**src/rtl/hazard_sequencer_pkg.sv**
```systemverilog
// Shared definitions for the pipeline hazard sequencer.
// Holds forwarding select codes, the writeback-select code for loads, FSM state
// encodings, the shadow-slot structs for M and W, and the register-hit helper.
package hazard_sequencer_pkg;

  localparam logic [1:0] FWD_RF  = 2'b00;  // operand from register file
  localparam logic [1:0] FWD_WB  = 2'b01;  // operand from wb_resultW
  localparam logic [1:0] FWD_ALU = 2'b10;  // operand from alu_outM

  localparam logic [1:0] WB_SEL_MEM = 2'b00;  // writeback takes memory data (load)

  typedef enum logic [1:0] {
    ST_RUN      = 2'd0,
    ST_MEM_WAIT = 2'd1,
    ST_FAULT    = 2'd2
  } state_t;

  // Shadow of the instruction occupying the execute (M) slot.
  typedef struct packed {
    logic       valid;
    logic [4:0] rd;
    logic       wen;
    logic       load;
    logic       mem;
  } m_slot_t;

  // Shadow of the instruction occupying the writeback (W) slot.
  typedef struct packed {
    logic       valid;
    logic [4:0] rd;
    logic       wen;
  } w_slot_t;

  // A source register matches a slot's destination; x0 never matches.
  function automatic logic slot_hit(input logic [4:0] adr, input logic valid,
                                    input logic wen, input logic [4:0] rd);
    return (adr != 5'd0) && valid && wen && (rd == adr);
  endfunction

endpackage

```
**src/rtl/hazard_fwd_unit.sv**
```systemverilog
// Purpose: decode-stage forwarding selects and raw load-use detection.
// Latency: purely combinational, no state.
// Backpressure: none; the sequencer decides whether load_use may act.
// Ports: adr1/adr2 decode source indices; m_slot/w_slot shadow slots;
//        forward1/forward2 operand selects; load_use raw load-use hazard.
module hazard_fwd_unit
  import hazard_sequencer_pkg::*;
(
  input  logic [4:0] adr1,
  input  logic [4:0] adr2,
  input  m_slot_t    m_slot,
  input  w_slot_t    w_slot,
  output logic [1:0] forward1,
  output logic [1:0] forward2,
  output logic       load_use
);

  logic hit1_m, hit2_m, hit1_w, hit2_w;

  always_comb begin
    hit1_m = slot_hit(adr1, m_slot.valid, m_slot.wen, m_slot.rd);
    hit2_m = slot_hit(adr2, m_slot.valid, m_slot.wen, m_slot.rd);
    hit1_w = slot_hit(adr1, w_slot.valid, w_slot.wen, w_slot.rd);
    hit2_w = slot_hit(adr2, w_slot.valid, w_slot.wen, w_slot.rd);

    // M has priority; a load in M has no ALU result to forward, so it falls
    // through to W (the load-use stall covers that case).
    forward1 = FWD_RF;
    if (hit1_m && !m_slot.load) forward1 = FWD_ALU;
    else if (hit1_w)            forward1 = FWD_WB;

    forward2 = FWD_RF;
    if (hit2_m && !m_slot.load) forward2 = FWD_ALU;
    else if (hit2_w)            forward2 = FWD_WB;

    load_use = (hit1_m || hit2_m) && m_slot.load;
  end

endmodule

```
**src/rtl/hazard_sequencer.sv**
```systemverilog
// Purpose: pipeline control for the 3-stage core: forwarding, load-use stall, flush, memory wait.
// Latency: all outputs combinational from decode inputs and registered M/W shadow + FSM state.
// Backpressure: dmem_ready low freezes F/D/M; MAX_WAIT not-ready cycles latch a sticky fault.
// Ports: clk, rst (async active-low); decode fields adr1D/adr2D/rdD/reg_writeD/mem_accessD/
//        wb_selD/pc_selD; dmem_ready; outputs forward1D/2D, stall_f/d/m, bubble_m, flush_d,
//        dmem_req, mem_fault.
module hazard_sequencer
  import hazard_sequencer_pkg::*;
#(
  parameter int WAIT_W   = 8,
  parameter int MAX_WAIT = 200
) (
  input  logic       clk,
  input  logic       rst,
  input  logic [4:0] adr1D,
  input  logic [4:0] adr2D,
  input  logic [4:0] rdD,
  input  logic       reg_writeD,
  input  logic       mem_accessD,
  input  logic [1:0] wb_selD,
  input  logic [1:0] pc_selD,
  input  logic       dmem_ready,
  output logic [1:0] forward1D,
  output logic [1:0] forward2D,
  output logic       stall_f,
  output logic       stall_d,
  output logic       stall_m,
  output logic       bubble_m,
  output logic       flush_d,
  output logic       dmem_req,
  output logic       mem_fault
);

  localparam logic [WAIT_W-1:0] MAX_CNT = WAIT_W'(MAX_WAIT);

  state_t            state_q, state_d;
  logic [WAIT_W-1:0] cnt_q, cnt_d, cnt_inc;
  m_slot_t           m_q, m_d;
  w_slot_t           w_q, w_d;
  logic              lu_raw, lu, freeze;

  hazard_fwd_unit u_fwd (
    .adr1     (adr1D),
    .adr2     (adr2D),
    .m_slot   (m_q),
    .w_slot   (w_q),
    .forward1 (forward1D),
    .forward2 (forward2D),
    .load_use (lu_raw)
  );

  always_ff @(posedge clk or negedge rst) begin
    if (!rst) begin
      state_q <= ST_RUN;
      cnt_q   <= '0;
      m_q     <= '0;
      w_q     <= '0;
    end else begin
      state_q <= state_d;
      cnt_q   <= cnt_d;
      m_q     <= m_d;
      w_q     <= w_d;
    end
  end

  always_comb begin
    state_d  = state_q;
    cnt_d    = cnt_q;
    freeze   = 1'b0;
    lu       = 1'b0;
    cnt_inc  = cnt_q + WAIT_W'(1);
    dmem_req = m_q.valid && m_q.mem && (state_q != ST_FAULT);

    case (state_q)
      ST_RUN: begin
        if (dmem_req && !dmem_ready) begin
          freeze  = 1'b1;
          state_d = ST_MEM_WAIT;
          cnt_d   = WAIT_W'(1);
        end else begin
          lu = lu_raw;
        end
      end
      ST_MEM_WAIT: begin
        if (dmem_ready) begin
          // The access completes and the pipeline advances this edge. A load
          // finishing here still cannot feed a dependent in decode, so the
          // load-use bubble applies on this release cycle as well.
          state_d = ST_RUN;
          cnt_d   = '0;
          lu      = lu_raw;
        end else begin
          freeze = 1'b1;
          cnt_d  = cnt_inc;
          // cnt_inc counts every consecutive not-ready cycle, including the
          // RUN cycle that opened the wait.
          if (cnt_inc >= MAX_CNT) state_d = ST_FAULT;
        end
      end
      ST_FAULT: freeze = 1'b1;
      default:  state_d = ST_RUN;
    endcase

    mem_fault = (state_q == ST_FAULT);
    stall_f   = freeze || lu;
    stall_d   = freeze || lu;
    stall_m   = freeze;
    bubble_m  = lu;
    // A redirect seen during a stall is dropped; decode re-presents it later.
    flush_d   = (pc_selD != 2'b00) && !freeze && !lu;

    m_d = m_q;
    w_d = w_q;
    if (!freeze) begin
      w_d = '{valid: m_q.valid, rd: m_q.rd, wen: m_q.wen};
      if (lu) begin
        m_d = '0;
      end else begin
        m_d = '{valid: 1'b1, rd: rdD, wen: reg_writeD,
                load: mem_accessD && (wb_selD == WB_SEL_MEM), mem: mem_accessD};
      end
    end
  end

endmodule

```
**config.mk**
```make
export PLATFORM = ihp-sg13g2
export DESIGN_NAME = hazard_sequencer
export DESIGN_NICKNAME = d
export VERILOG_FILES = /design/src/rtl/hazard_sequencer_pkg.sv /design/src/rtl/hazard_fwd_unit.sv /design/src/rtl/hazard_sequencer.sv
export SDC_FILE = /design/constraint.sdc
export NUM_CORES = 1
export LEC_CHECK = 0
export BUFFER_PORTS_ARGS = -buffer_cell sg13g2_buf_1
export CORE_MARGIN = 22
export CORE_UTILIZATION = 40
export DETAILED_ROUTE_END_ITERATION = 10
export PLACE_DENSITY_LB_ADDON = 0.15
export SYNTH_ARGS = -nofsm -noshare
export SYNTH_HDL_FRONTEND = slang
export SYNTH_SLANG_ARGS = --single-unit
```
**constraint.sdc**
```tcl
create_clock -name clk -period 2.31 [get_ports clk]
set_clock_uncertainty 0.2 [all_clocks]
set_input_delay 0.1155 -clock clk [delete_from_list [all_inputs] [get_ports clk]]
set_output_delay 0.1155 -clock clk [all_outputs]
set_load 0.05 [all_outputs]
```
==> flow_summary_export.csv, run 1 <==
group,metric,value,unit
setup_path,startpoint_type,"flip-flop",
setup_path,path_cells,"xnor2_1 > nand4_1 > or4_1 > a21oi_2 > buf_1 > nand2b_1 > buf_1",
global_routing,track_usage,4.57,%
setup_path,cp_max_fo,8,
final_layout,multi_input_area,1300,um^2
floorplanning,fp.dieW,126,um
timing,finalCriticalPeriod,1.83,ns
synthesis,synth_area_leaders,"dfrbpq_1, o21ai_1, xnor2_1",
timing,layout_worst_path_cycle_share,79.4,%
timing,fin_setup_tns,0,ns
final_layout,final_area,3140,um^2
global_routing,grt_max_degree,9,
cts,clockBufferDepth,2,
floorplanning,tapCellCount,0,
run,max-cap-violations,0,
final_layout,syn2layout_area_growth,16.4,%
final_layout,ff_latch_area,1270,um^2
detailed_routing,dr_wl_metal4,58,um
timing,drv_fanout,0,
detailed_routing,vias_per_cell,5.75,
floorplanning,coreArea,6520,um^2
synthesis,syn_inst,164,
floorplanning,die-area,15900,um^2
detailed_routing,wl_per_cell,23.7,um
synthesis,yosysSeqAreaShare,47.1,%
setup_path,worstSetupPathType,"reg -> out",
setup_path,worst_path_dominant_cell_family,"simple AND/OR/NAND/NOR gates",
detailed_routing,routed-wl-metal3,2290,um
final_layout,drive_gt1_share,4.65,%
synthesis,syn-mean-instance-area,16.5,um^2
detailed_routing,wirelength,5100,um
placed_design,place_area,2910,um^2
detailed_routing,drtIter0Drc,46,
pwr,power_density,338,nW/um^2
placed_design,gp_congestion,0.497,
floorplanning,placement_rows,21,
global_routing,antenna_found_initial,0,
floorplanning,die_h,126,um
final_layout,nets,239,
pwr,p_leak,224,nW
cts,cts_resized,0,
detailed_routing,final_antenna_net_count,0,
synthesis,synth_cell_types,30,
synthesis,synthesis.nets,188,
detailed_routing,via_count,1236,
setup_path,cp_num_buf_inv,2,
setup_path,required,1.99,ns
cts,numCtsBuffers,5,
synthesis,syn_area,2700,um^2
cts,clkTransAtPathRegs,0.05,ns
synthesis,yosysTopAreaCellShare,47.1,%
global_routing,grt_first_pass_wirelength,8220,um
detailed_routing,drc,0,
setup_path,max_stage_delay,0.24,ns
setup_path,critPathSlowestCell,"dfrbpq_1",
cts,cts_tree,"done",
floorplanning,ios,35,
cts,root_buffer,"buf_4",
worst_hold_path,hp-class,"in -> async",
final_layout,fillCellCount,398,
synthesis,ys_warn_count,1,
setup_path,critPathMostFrequentCell,"buf_1",
global_routing,overflow,0,
cts,cts.sinks,26,
timing,relSlewSlack,82.7,%
placed_design,numPortBuffers,34,
cts,clk_latency,0.19,ns
synthesis,synth_top_area_cell,"dfrbpq_1",
setup_path,cp.arrival,1.52,ns
timing,rsz0062_at_grt,"no",
setup_path,end_kind,"output port",
detailed_routing,wl_metal2,2750,um
final_layout,diodes,0,
timing,slew_violations,0,
timing,finalSetupViolations,0,
timing,fmax,0.545,GHz
run_status,status,"finished, final reports clean",
pwr,vdd_drop_max,3120,uV
global_routing,grt_pass1_vias,1346,
synthesis,synth-seq-cells,26,
detailed_routing,firstDrtPassIters,4,
floorplanning,start_util,41.5,%
timing,hold_viol,0,
pwr,p_total,1.06,mW
timing,worstMarginPinSlew,0.433,ns
placed_design,dp_hpwl,4150,um
cts,h-tree-depth,2,
==> logic make-up (layout without fill, tap and decap cells) <==
group	count (synthesis)	in the layout	synth area share, %
AND/OR/NAND/NOR	65	65	21.1
AO/OA/AOI/OAI	32	32	11.1
flip-flops	26	26	47.1
XOR/XNOR	22	22	11.8
buffers and inverters	13	64	4.70
multiplexers	6	6	4.10
==> cells in the mapped netlist <==
| master | number |
|---|---|
| nor2b_2 | 1 |
| nand2b_1 | 5 |
| or4_1 | 1 |
| buf_4 | 1 |
| mux2_1 | 5 |
| nor4_1 | 4 |
| buf_2 | 1 |
| nor3_1 | 3 |
| dfrbpq_1 | 26 |
| mux2_2 | 1 |
| xor2_1 | 8 |
| nor2b_1 | 2 |
| xnor2_1 | 14 |
| a22oi_1 | 1 |
| and4_1 | 1 |
| buf_8 | 2 |
| inv_1 | 5 |
| a21oi_1 | 5 |
| a21o_1 | 1 |
| nor4_2 | 1 |
| nand3_1 | 5 |
| and3_1 | 1 |
| buf_1 | 3 |
| o21ai_1 | 24 |
| nand2_1 | 24 |
| or2_1 | 1 |
| a21oi_2 | 1 |
| nor2_1 | 12 |
| inv_2 | 1 |
| nand4_1 | 4 |
==> final timing paths <==
path | startpoint | endpoint | slack [ns] | depth (start not counted)
worst max-delay path | m_q[5]$_DFFE_PN0N_ | stall_f | 0.48 | 7
worst min-delay path | rst | cnt_q[2]$_DFFE_PN0P_ | 0.009 | 1
worst max register to register | state_q[1]$_DFFE_PN0P_ | w_q[0]$_DFFE_PN0N_ | 0.72 | 7
worst min register to register | cnt_q[2]$_DFFE_PN0P_ | cnt_q[2]$_DFFE_PN0P_ | 0.11 | 2
max in group asynchronous | rst | cnt_q[1]$_DFFE_PN0P_ | 1.40 | 3
min in group clk | cnt_q[2]$_DFFE_PN0P_ | cnt_q[2]$_DFFE_PN0P_ | 0.11 | 2
==> final cells by class <==
| cell class | count | share of cell area [%] |
|---|---|---|
| flip-flops and latches | 26 | 40.5 |
| multi-input cells | 125 | 41.4 |
| repair buffers | 51 | 14.4 |
| clock inverters | 2 | 0.346 |
| clock buffers | 5 | 2.31 |
| inverters | 6 | 1.10 |
==> power breakdown <==
group          switching, mW  internal, mW
combinational         0.0945        0.0830
clock                 0.0965        0.0827
sequential            0.0371         0.668
==> per-layer routing <==
metal	track usage (%)	share of wire (%)	vias up
Metal1	-	-	681
Metal5	0	0	-
Metal2	11.2	54	537
Metal3	7.56	45	18
Metal4	0	1.1	0
==> per-stage QoR <==
step / worst slack [ns] / hold WS [ns] / utilization, % / instances
floorplan: 0.617 / 0.0125 / - / 164
global placement: 0.709 / 0.0845 / 44.7 / 199
detailed placement: 0.677 / 0.0866 / 44.7 / 199
CTS: 0.453 / 0.00961 / 48.3 / 215
global route: 0.347 / 0.0222 / 48.3 / 215
finish: 0.476 / 0.00883 / 48.3 / 215
==> state kept, by name, summed over array words and instances, names as in the netlist <==
register,flops
cnt_q,8
state_q,2
m_q,9
w_q,7
==> cell usage in the layout (no fill, tap or decap) <==
cell type,count
mux2_2,1
or2_1,1
nand2_1,24
dlygate4sd3_1,9
xor2_1,8
nand4_1,4
a21o_1,1
o21ai_1,24
nand2b_1,5
a21oi_2,1
nor4_2,1
mux2_1,5
nor2b_2,1
inv_2,1
a22oi_1,1
and3_1,1
or4_1,1
xnor2_1,14
nor2_1,12
and4_1,1
inv_1,7
dfrbpq_1,26
a21oi_1,5
nor2b_1,2
buf_4,5
nor3_1,3
nand3_1,5
buf_1,42
nor4_1,4
==> timing repair <==
| action | in CTS | in global routing |
|---|---|---|
| setup buffers | 0 | 0 |
| hold buffers | 9 | 0 |
| endpoints found under the hold margin | 9 | 0 |
No activity file was read; power rests on OpenSTA's default activity.
==> inputs of run 2 (changes only) <==
Settings changed: ABC_AREA set to 1.
Clock period 2.31 ns to 1.85 ns, I/O delays scaled along.
==> flow_summary_export.csv, run 2 <==
group,metric,value,unit
final_layout,layout_commonest_cell,"buf_1",
detailed_routing,via_count,1391,
detailed_routing,wirelength,5670,um
synthesis,synthTopCellsByCount,"nand2_1, dfrbpq_1, nor2_1, inv_1, o21ai_1",
detailed_routing,dr_wl_metal4,43,um
final_layout,instances_no_fill,261,
run_status,status,"finished, final reports clean",
pwr,p_leak,237,nW
final_layout,reg_top3,"m_q (9), cnt_q (8), w_q (7)",
timing,worstMarginPinSlew,0.228,ns
global_routing,grt_max_degree,9,
cts,cts_resized,0,
floorplanning,tapCellCount,0,
synthesis,synthesis.nets,229,
cts,numCtsBuffers,5,
final_layout,drive_gt1_share,7.28,%
pwr,vdd_drop_max,12300,uV
placed_design,dp_slack,0.437,ns
setup_path,cp_max_fo,7,
pwr,p_comb_share,37.7,%
synthesis,yosysSeqAreaShare,44.6,%
synthesis,synth-main-ff-cell,"dfrbpq_1",
synthesis,syn_inst,205,
worst_hold_path,hp-class,"reg -> reg",
timing,drv_fanout,0,
floorplanning,fp.dieW,129,um
placed_design,numPortBuffers,34,
floorplanning,placement_rows,22,
detailed_routing,wl_metal2,3200,um
placed_design,dp_hpwl,4610,um
detailed_routing,final_antenna_net_count,0,
timing,finalCriticalPeriod,1.70,ns
pwr,p_switching,0.805,mW
cts,root_buffer,"buf_4",
final_layout,nets,285,
global_routing,track_usage,5.03,%
timing,fmax,0.589,GHz
timing,setup_slack,0.152,ns
timing,layout_worst_path_cycle_share,91.8,%
synthesis,syn-mean-instance-area,13.9,um^2
cts,clkTransAtPathRegs,0.04,ns
final_layout,final_cell_mix,"buf_1, nand2_1, inv_1, nor2_1, dfrbpq_1",
cts,cts.sinks,26,
detailed_routing,wl_per_cell,21.7,um
setup_path,worst_path_dominant_cell_family,"buffers and inverters",
cts,postCtsSetupBuffers,0,
synthesis,yosysTopAreaCellShare,44.6,%
synthesis,syn_area,2860,um^2
global_routing,grt_pass1_vias,1463,
pwr,pwr-share-clk,9.8,%
timing,fin_setup_tns,0,ns
detailed_routing,firstDrtPassIters,4,
cts,clk_latency,0.20,ns
pwr,switching_share,35.6,%
pwr,power.internal,1.46,mW
cts,h-tree-depth,2,
run,max-cap-violations,0,
pwr,p_total,2.26,mW
detailed_routing,vias_per_cell,5.33,
final_layout,largest_reg_flops,9,
final_layout,diodes,0,
setup_path,worstSetupPathType,"in -> out",
timing,fin_hold_ws,0.114,ns
setup_path,cp_num_buf_inv,4,
placed_design,place_area,3130,um^2
final_layout,syn2layout_area_growth,18.2,%
synthesis,synth_cell_types,26,
placed_design,numPlacedInstances,244,
floorplanning,ios,35,
setup_path,critPathSlowestCell,"dlygate4sd3_1",
floorplanning,die-area,16500,um^2
placed_design,gp_congestion,0.505,
timing,relSlewSlack,90.9,%
timing,finalSetupViolations,0,
global_routing,antenna_found_initial,0,
final_layout,largest_register,"m_q",
setup_path,max_stage_delay,0.35,ns
synthesis,synth_area_leaders,"dfrbpq_1, nand2_1, xnor2_1",
floorplanning,die_h,129,um
cts,clockBufferDepth,2,
final_layout,final_area,3380,um^2
cts,cts_tree,"done",
setup_path,startpoint_type,"input pin",
floorplanning,start_util,40.9,%
timing,slew_violations,0,
synthesis,synth_top_area_cell,"dfrbpq_1",
setup_path,cp.arrival,1.41,ns
final_layout,fillCellCount,441,
timing,rsz0062_at_grt,"no",
synthesis,synth-seq-cells,26,
global_routing,overflow,0,
synthesis,ys_warn_count,1,
floorplanning,coreArea,6990,um^2
setup_path,required,1.56,ns
setup_path,end_kind,"output port",
detailed_routing,drtIter0Drc,70,
global_routing,grt_first_pass_wirelength,8920,um
detailed_routing,routed-wl-metal3,2420,um
final_layout,post-route-util,48.4,%
setup_path,path_cells,"dlygate4sd3_1 > buf_1 > inv_2 > nand3_1 > nand3b_1 > a21oi_1 > nand2_2 > nand2_2 > buf_1",
pwr,seqPwrFrac,52.4,%
synthesis,yosysMostFrequentCell,"nand2_1",
detailed_routing,drc,0,
timing,hold_viol,0,
pwr,power_density,670,nW/um^2
[run 2: worst min-delay path: cells and delay by family, from the launching register on]
kind | cells | cell delay [ns]
DFF | 1 | 0.18
and+or+nand+nor | 1 | 0.07
AOI/OAI and AO/OA | 1 | 0.03
[run 2: cells by family (layout without fill, tap and decap cells)]
family,count (synthesis),after routing,synth area share [%]
AOI/OAI and AO/OA,32,32,10.4
xor gates and xnor gates,18,18,9.14
buffers and inverters,32,88,6.86
DFF,26,26,44.6
muxes,2,2,1.27
and+or+nand+nor,95,95,27.7
[run 2: power groups by stage]
stage,sequential (mW),clock (mW),combinational [mW]
3_3_place_gp,1.20,0,0.848
3_5_place_dp,1.20,0,0.839
2_1_floorplan,1.16,0,0.672
5_1_grt,1.21,0.253,0.954
4_1_cts,1.19,0.232,0.862
6_report,1.19,0.223,0.854
[run 2: metal layers]
layer	part of all wire (%)	GRT usage (%)
Metal2	57	13.2
Metal3	43	7.61
Metal4	0.76	0
Metal5	0	0
[run 2: worst paths after layout]
check | startpoint | to | slack [ns] | cells past startpoint
worst max-delay path | dmem_ready | stall_f | 0.15 | 9
worst min-delay path | w_q[6]$_DFFE_PN0N_ | w_q[6]$_DFFE_PN0N_ | 0.11 | 2
worst max register to register | m_q[4]$_DFFE_PN0N_ | m_q[1]$_DFFE_PN0N_ | 0.31 | 10
worst min register to register | w_q[6]$_DFFE_PN0N_ | w_q[6]$_DFFE_PN0N_ | 0.11 | 2
max in group asynchronous | rst | w_q[3]$_DFFE_PN0N_ | 0.63 | 4
min in group asynchronous | rst | m_q[0]$_DFFE_PN0N_ | 0.33 | 2
[run 2: layout make-up]
type | count | area (um^2) | area share, %
clock buffers | 5 | 72.6 | 2.15
inverters | 29 | 165 | 4.89
multi-input cells | 147 | 1390 | 41.1
repair buffers | 52 | 468 | 13.9
flip-flops and latches | 26 | 1270 | 37.7
clock inverters | 2 | 10.9 | 0.322
[run 2: repair_timing]
action / CTS / global route
hold buffers: 10 / 0
endpoints found under the setup margin: 0 / 0
hold endpoints to repair: 14 / 0
==> inputs of run 3 (changes only) <==
Settings changed: CORE_UTILIZATION 40 to 55, CTS_CLUSTER_DIAMETER set to 30.
==> flow_summary_export.csv, run 3 (synthesis results as in run 2) <==
group,metric,value,unit
final_layout,reg_top3,"m_q (9), cnt_q (8), w_q (7)",
cts,root_buffer,"buf_4",
final_layout,final_cell_mix,"buf_1, nand2_1, inv_1, nor2_1, dfrbpq_1",
final_layout,diodes,0,
setup_path,required,1.56,ns
detailed_routing,drtIter0Drc,45,
cts,cts_tree,"done",
global_routing,grt_max_degree,9,
pwr,p_comb_share,37.9,%
placed_design,numPortBuffers,34,
timing,finalCriticalPeriod,1.74,ns
timing,relSlewSlack,90.3,%
setup_path,startpoint_type,"input pin",
floorplanning,coreArea,4900,um^2
final_layout,largest_reg_flops,9,
setup_path,cp_max_fo,7,
cts,numCtsBuffers,5,
floorplanning,die-area,13500,um^2
pwr,p_switching,0.816,mW
timing,worstMarginPinSlew,0.242,ns
pwr,switching_share,35.8,%
pwr,power.internal,1.46,mW
global_routing,overflow,0,
final_layout,nets,285,
floorplanning,start_util,58.3,%
timing,drv_fanout,0,
detailed_routing,drc,0,
run,max-cap-violations,0,
final_layout,syn2layout_area_growth,18.6,%
timing,rsz0062_at_grt,"no",
pwr,pwr-share-clk,9.8,%
setup_path,worstSetupPathType,"in -> out",
timing,fin_setup_tns,0,ns
cts,h-tree-depth,2,
timing,finalSetupViolations,0,
timing,hold_viol,0,
floorplanning,fp.dieW,116,um
cts,cts.sinks,26,
setup_path,reg2reg_from,"state_q[1]$_DFFE_PN0P_",
cts,clockBufferDepth,2,
global_routing,grt_pass1_vias,1481,
timing,fmax,0.574,GHz
cts,clkTransAtPathRegs,0.05,ns
global_routing,grt_first_pass_wirelength,8950,um
detailed_routing,via_count,1405,
timing,layout_worst_path_cycle_share,94.1,%
final_layout,layout_commonest_cell,"buf_1",
global_routing,antenna_found_initial,0,
setup_path,startpoint,"dmem_ready",
timing,slew_violations,0,
detailed_routing,wirelength,5510,um
floorplanning,tapCellCount,0,
floorplanning,placement_rows,18,
final_layout,drive_gt1_share,7.66,%
pwr,p_leak,110,nW
floorplanning,die_h,116,um
pwr,vdd_drop_max,9040,uV
global_routing,track_usage,5.86,%
run_status,status,"finished, final reports clean",
detailed_routing,vias_per_cell,5.38,
pwr,power_density,672,nW/um^2
placed_design,dp_hpwl,4380,um
worst_hold_path,hp-class,"reg -> reg",
floorplanning,ios,35,
placed_design,gp_congestion,0.557,
setup_path,end_kind,"output port",
detailed_routing,wl_per_cell,21.1,um
worst_hold_path,hold_start,"m_q[0]$_DFFE_PN0N_",
detailed_routing,final_antenna_net_count,0,
detailed_routing,firstDrtPassIters,4,
pwr,p_total,2.28,mW
pwr,seqPwrFrac,52.3,%
cts,clk_latency,0.19,ns
final_layout,largest_register,"m_q",
cts,postCtsSetupBuffers,0,
setup_path,cp.arrival,1.45,ns
run 3: worst paths after layout:
kind                                      endpoint  slack [ns]  cells after the start
worst max-delay path                       stall_d        0.11                      9
worst min-delay path            m_q[0]$_DFFE_PN0N_        0.11                      2
worst max register to register  m_q[6]$_DFFE_PN0N_        0.42                      7
worst min register to register  m_q[0]$_DFFE_PN0N_        0.11                      2
max in group asynchronous       m_q[1]$_DFFE_PN0N_        0.84                      3
min in group asynchronous       w_q[6]$_DFFE_PN0N_        0.31                      2
run 3: metal layers:
metal	share of wire, %	vias to the layer above	wire (um)	GRT usage [%]
Metal1	-	792	-	-
Metal2	53	603	2920	14.2
Metal3	46	10	2530	9.68
Metal4	0.93	0	51	0.0697
Metal5	0	-	0	0
run 3: what timing repair did:
action                     CTS  global route
hold endpoints to repair    12             0
hold buffers                11             0
setup endpoints to repair    0             1
resized for setup            0             1
run 3: critical path, stage by stage:
cell           delay, ns
dlygate4sd3_1       0.35
buf_1               0.12
inv_2               0.05
nand3_1             0.05
nand3b_1            0.15
a21oi_1             0.13
nand2_2             0.16
nand2_2             0.11
buf_1               0.24
run 3: stage by stage:
step | hold slack, ns | area, um^2 | setup WS, ns | instances | util (%)
after floorplan | -0.0105 | 2860 | 0.242 | 205 | -
after global placement | 0.0607 | 3120 | 0.412 | 243 | 63.8
after detailed placement | 0.0648 | 3120 | 0.424 | 243 | 63.8
after CTS | 0.110 | 3390 | 0.122 | 261 | 69.1
after global routing | 0.130 | 3390 | 0.00551 | 261 | 69.2
final | 0.106 | 3390 | 0.109 | 261 | 69.2
run 3: area by class of cell:
cell class	count	area, um^2
clock buffer	5	72.6
clock inverter	2	10.9
fill	255	1510
inverter	29	165
multi-input combinational	147	1390
sequential	26	1270
timing repair buffer	52	479
run 3: power by group through the flow:
stage          combinational [mW]  sequential (mW)  clock, mW
2_1_floorplan               0.672             1.16          0
3_3_place_gp                0.832             1.20          0
3_5_place_dp                0.838             1.20          0
4_1_cts                     0.855             1.19      0.230
5_1_grt                     0.958             1.21      0.254
6_report                    0.864             1.19      0.222
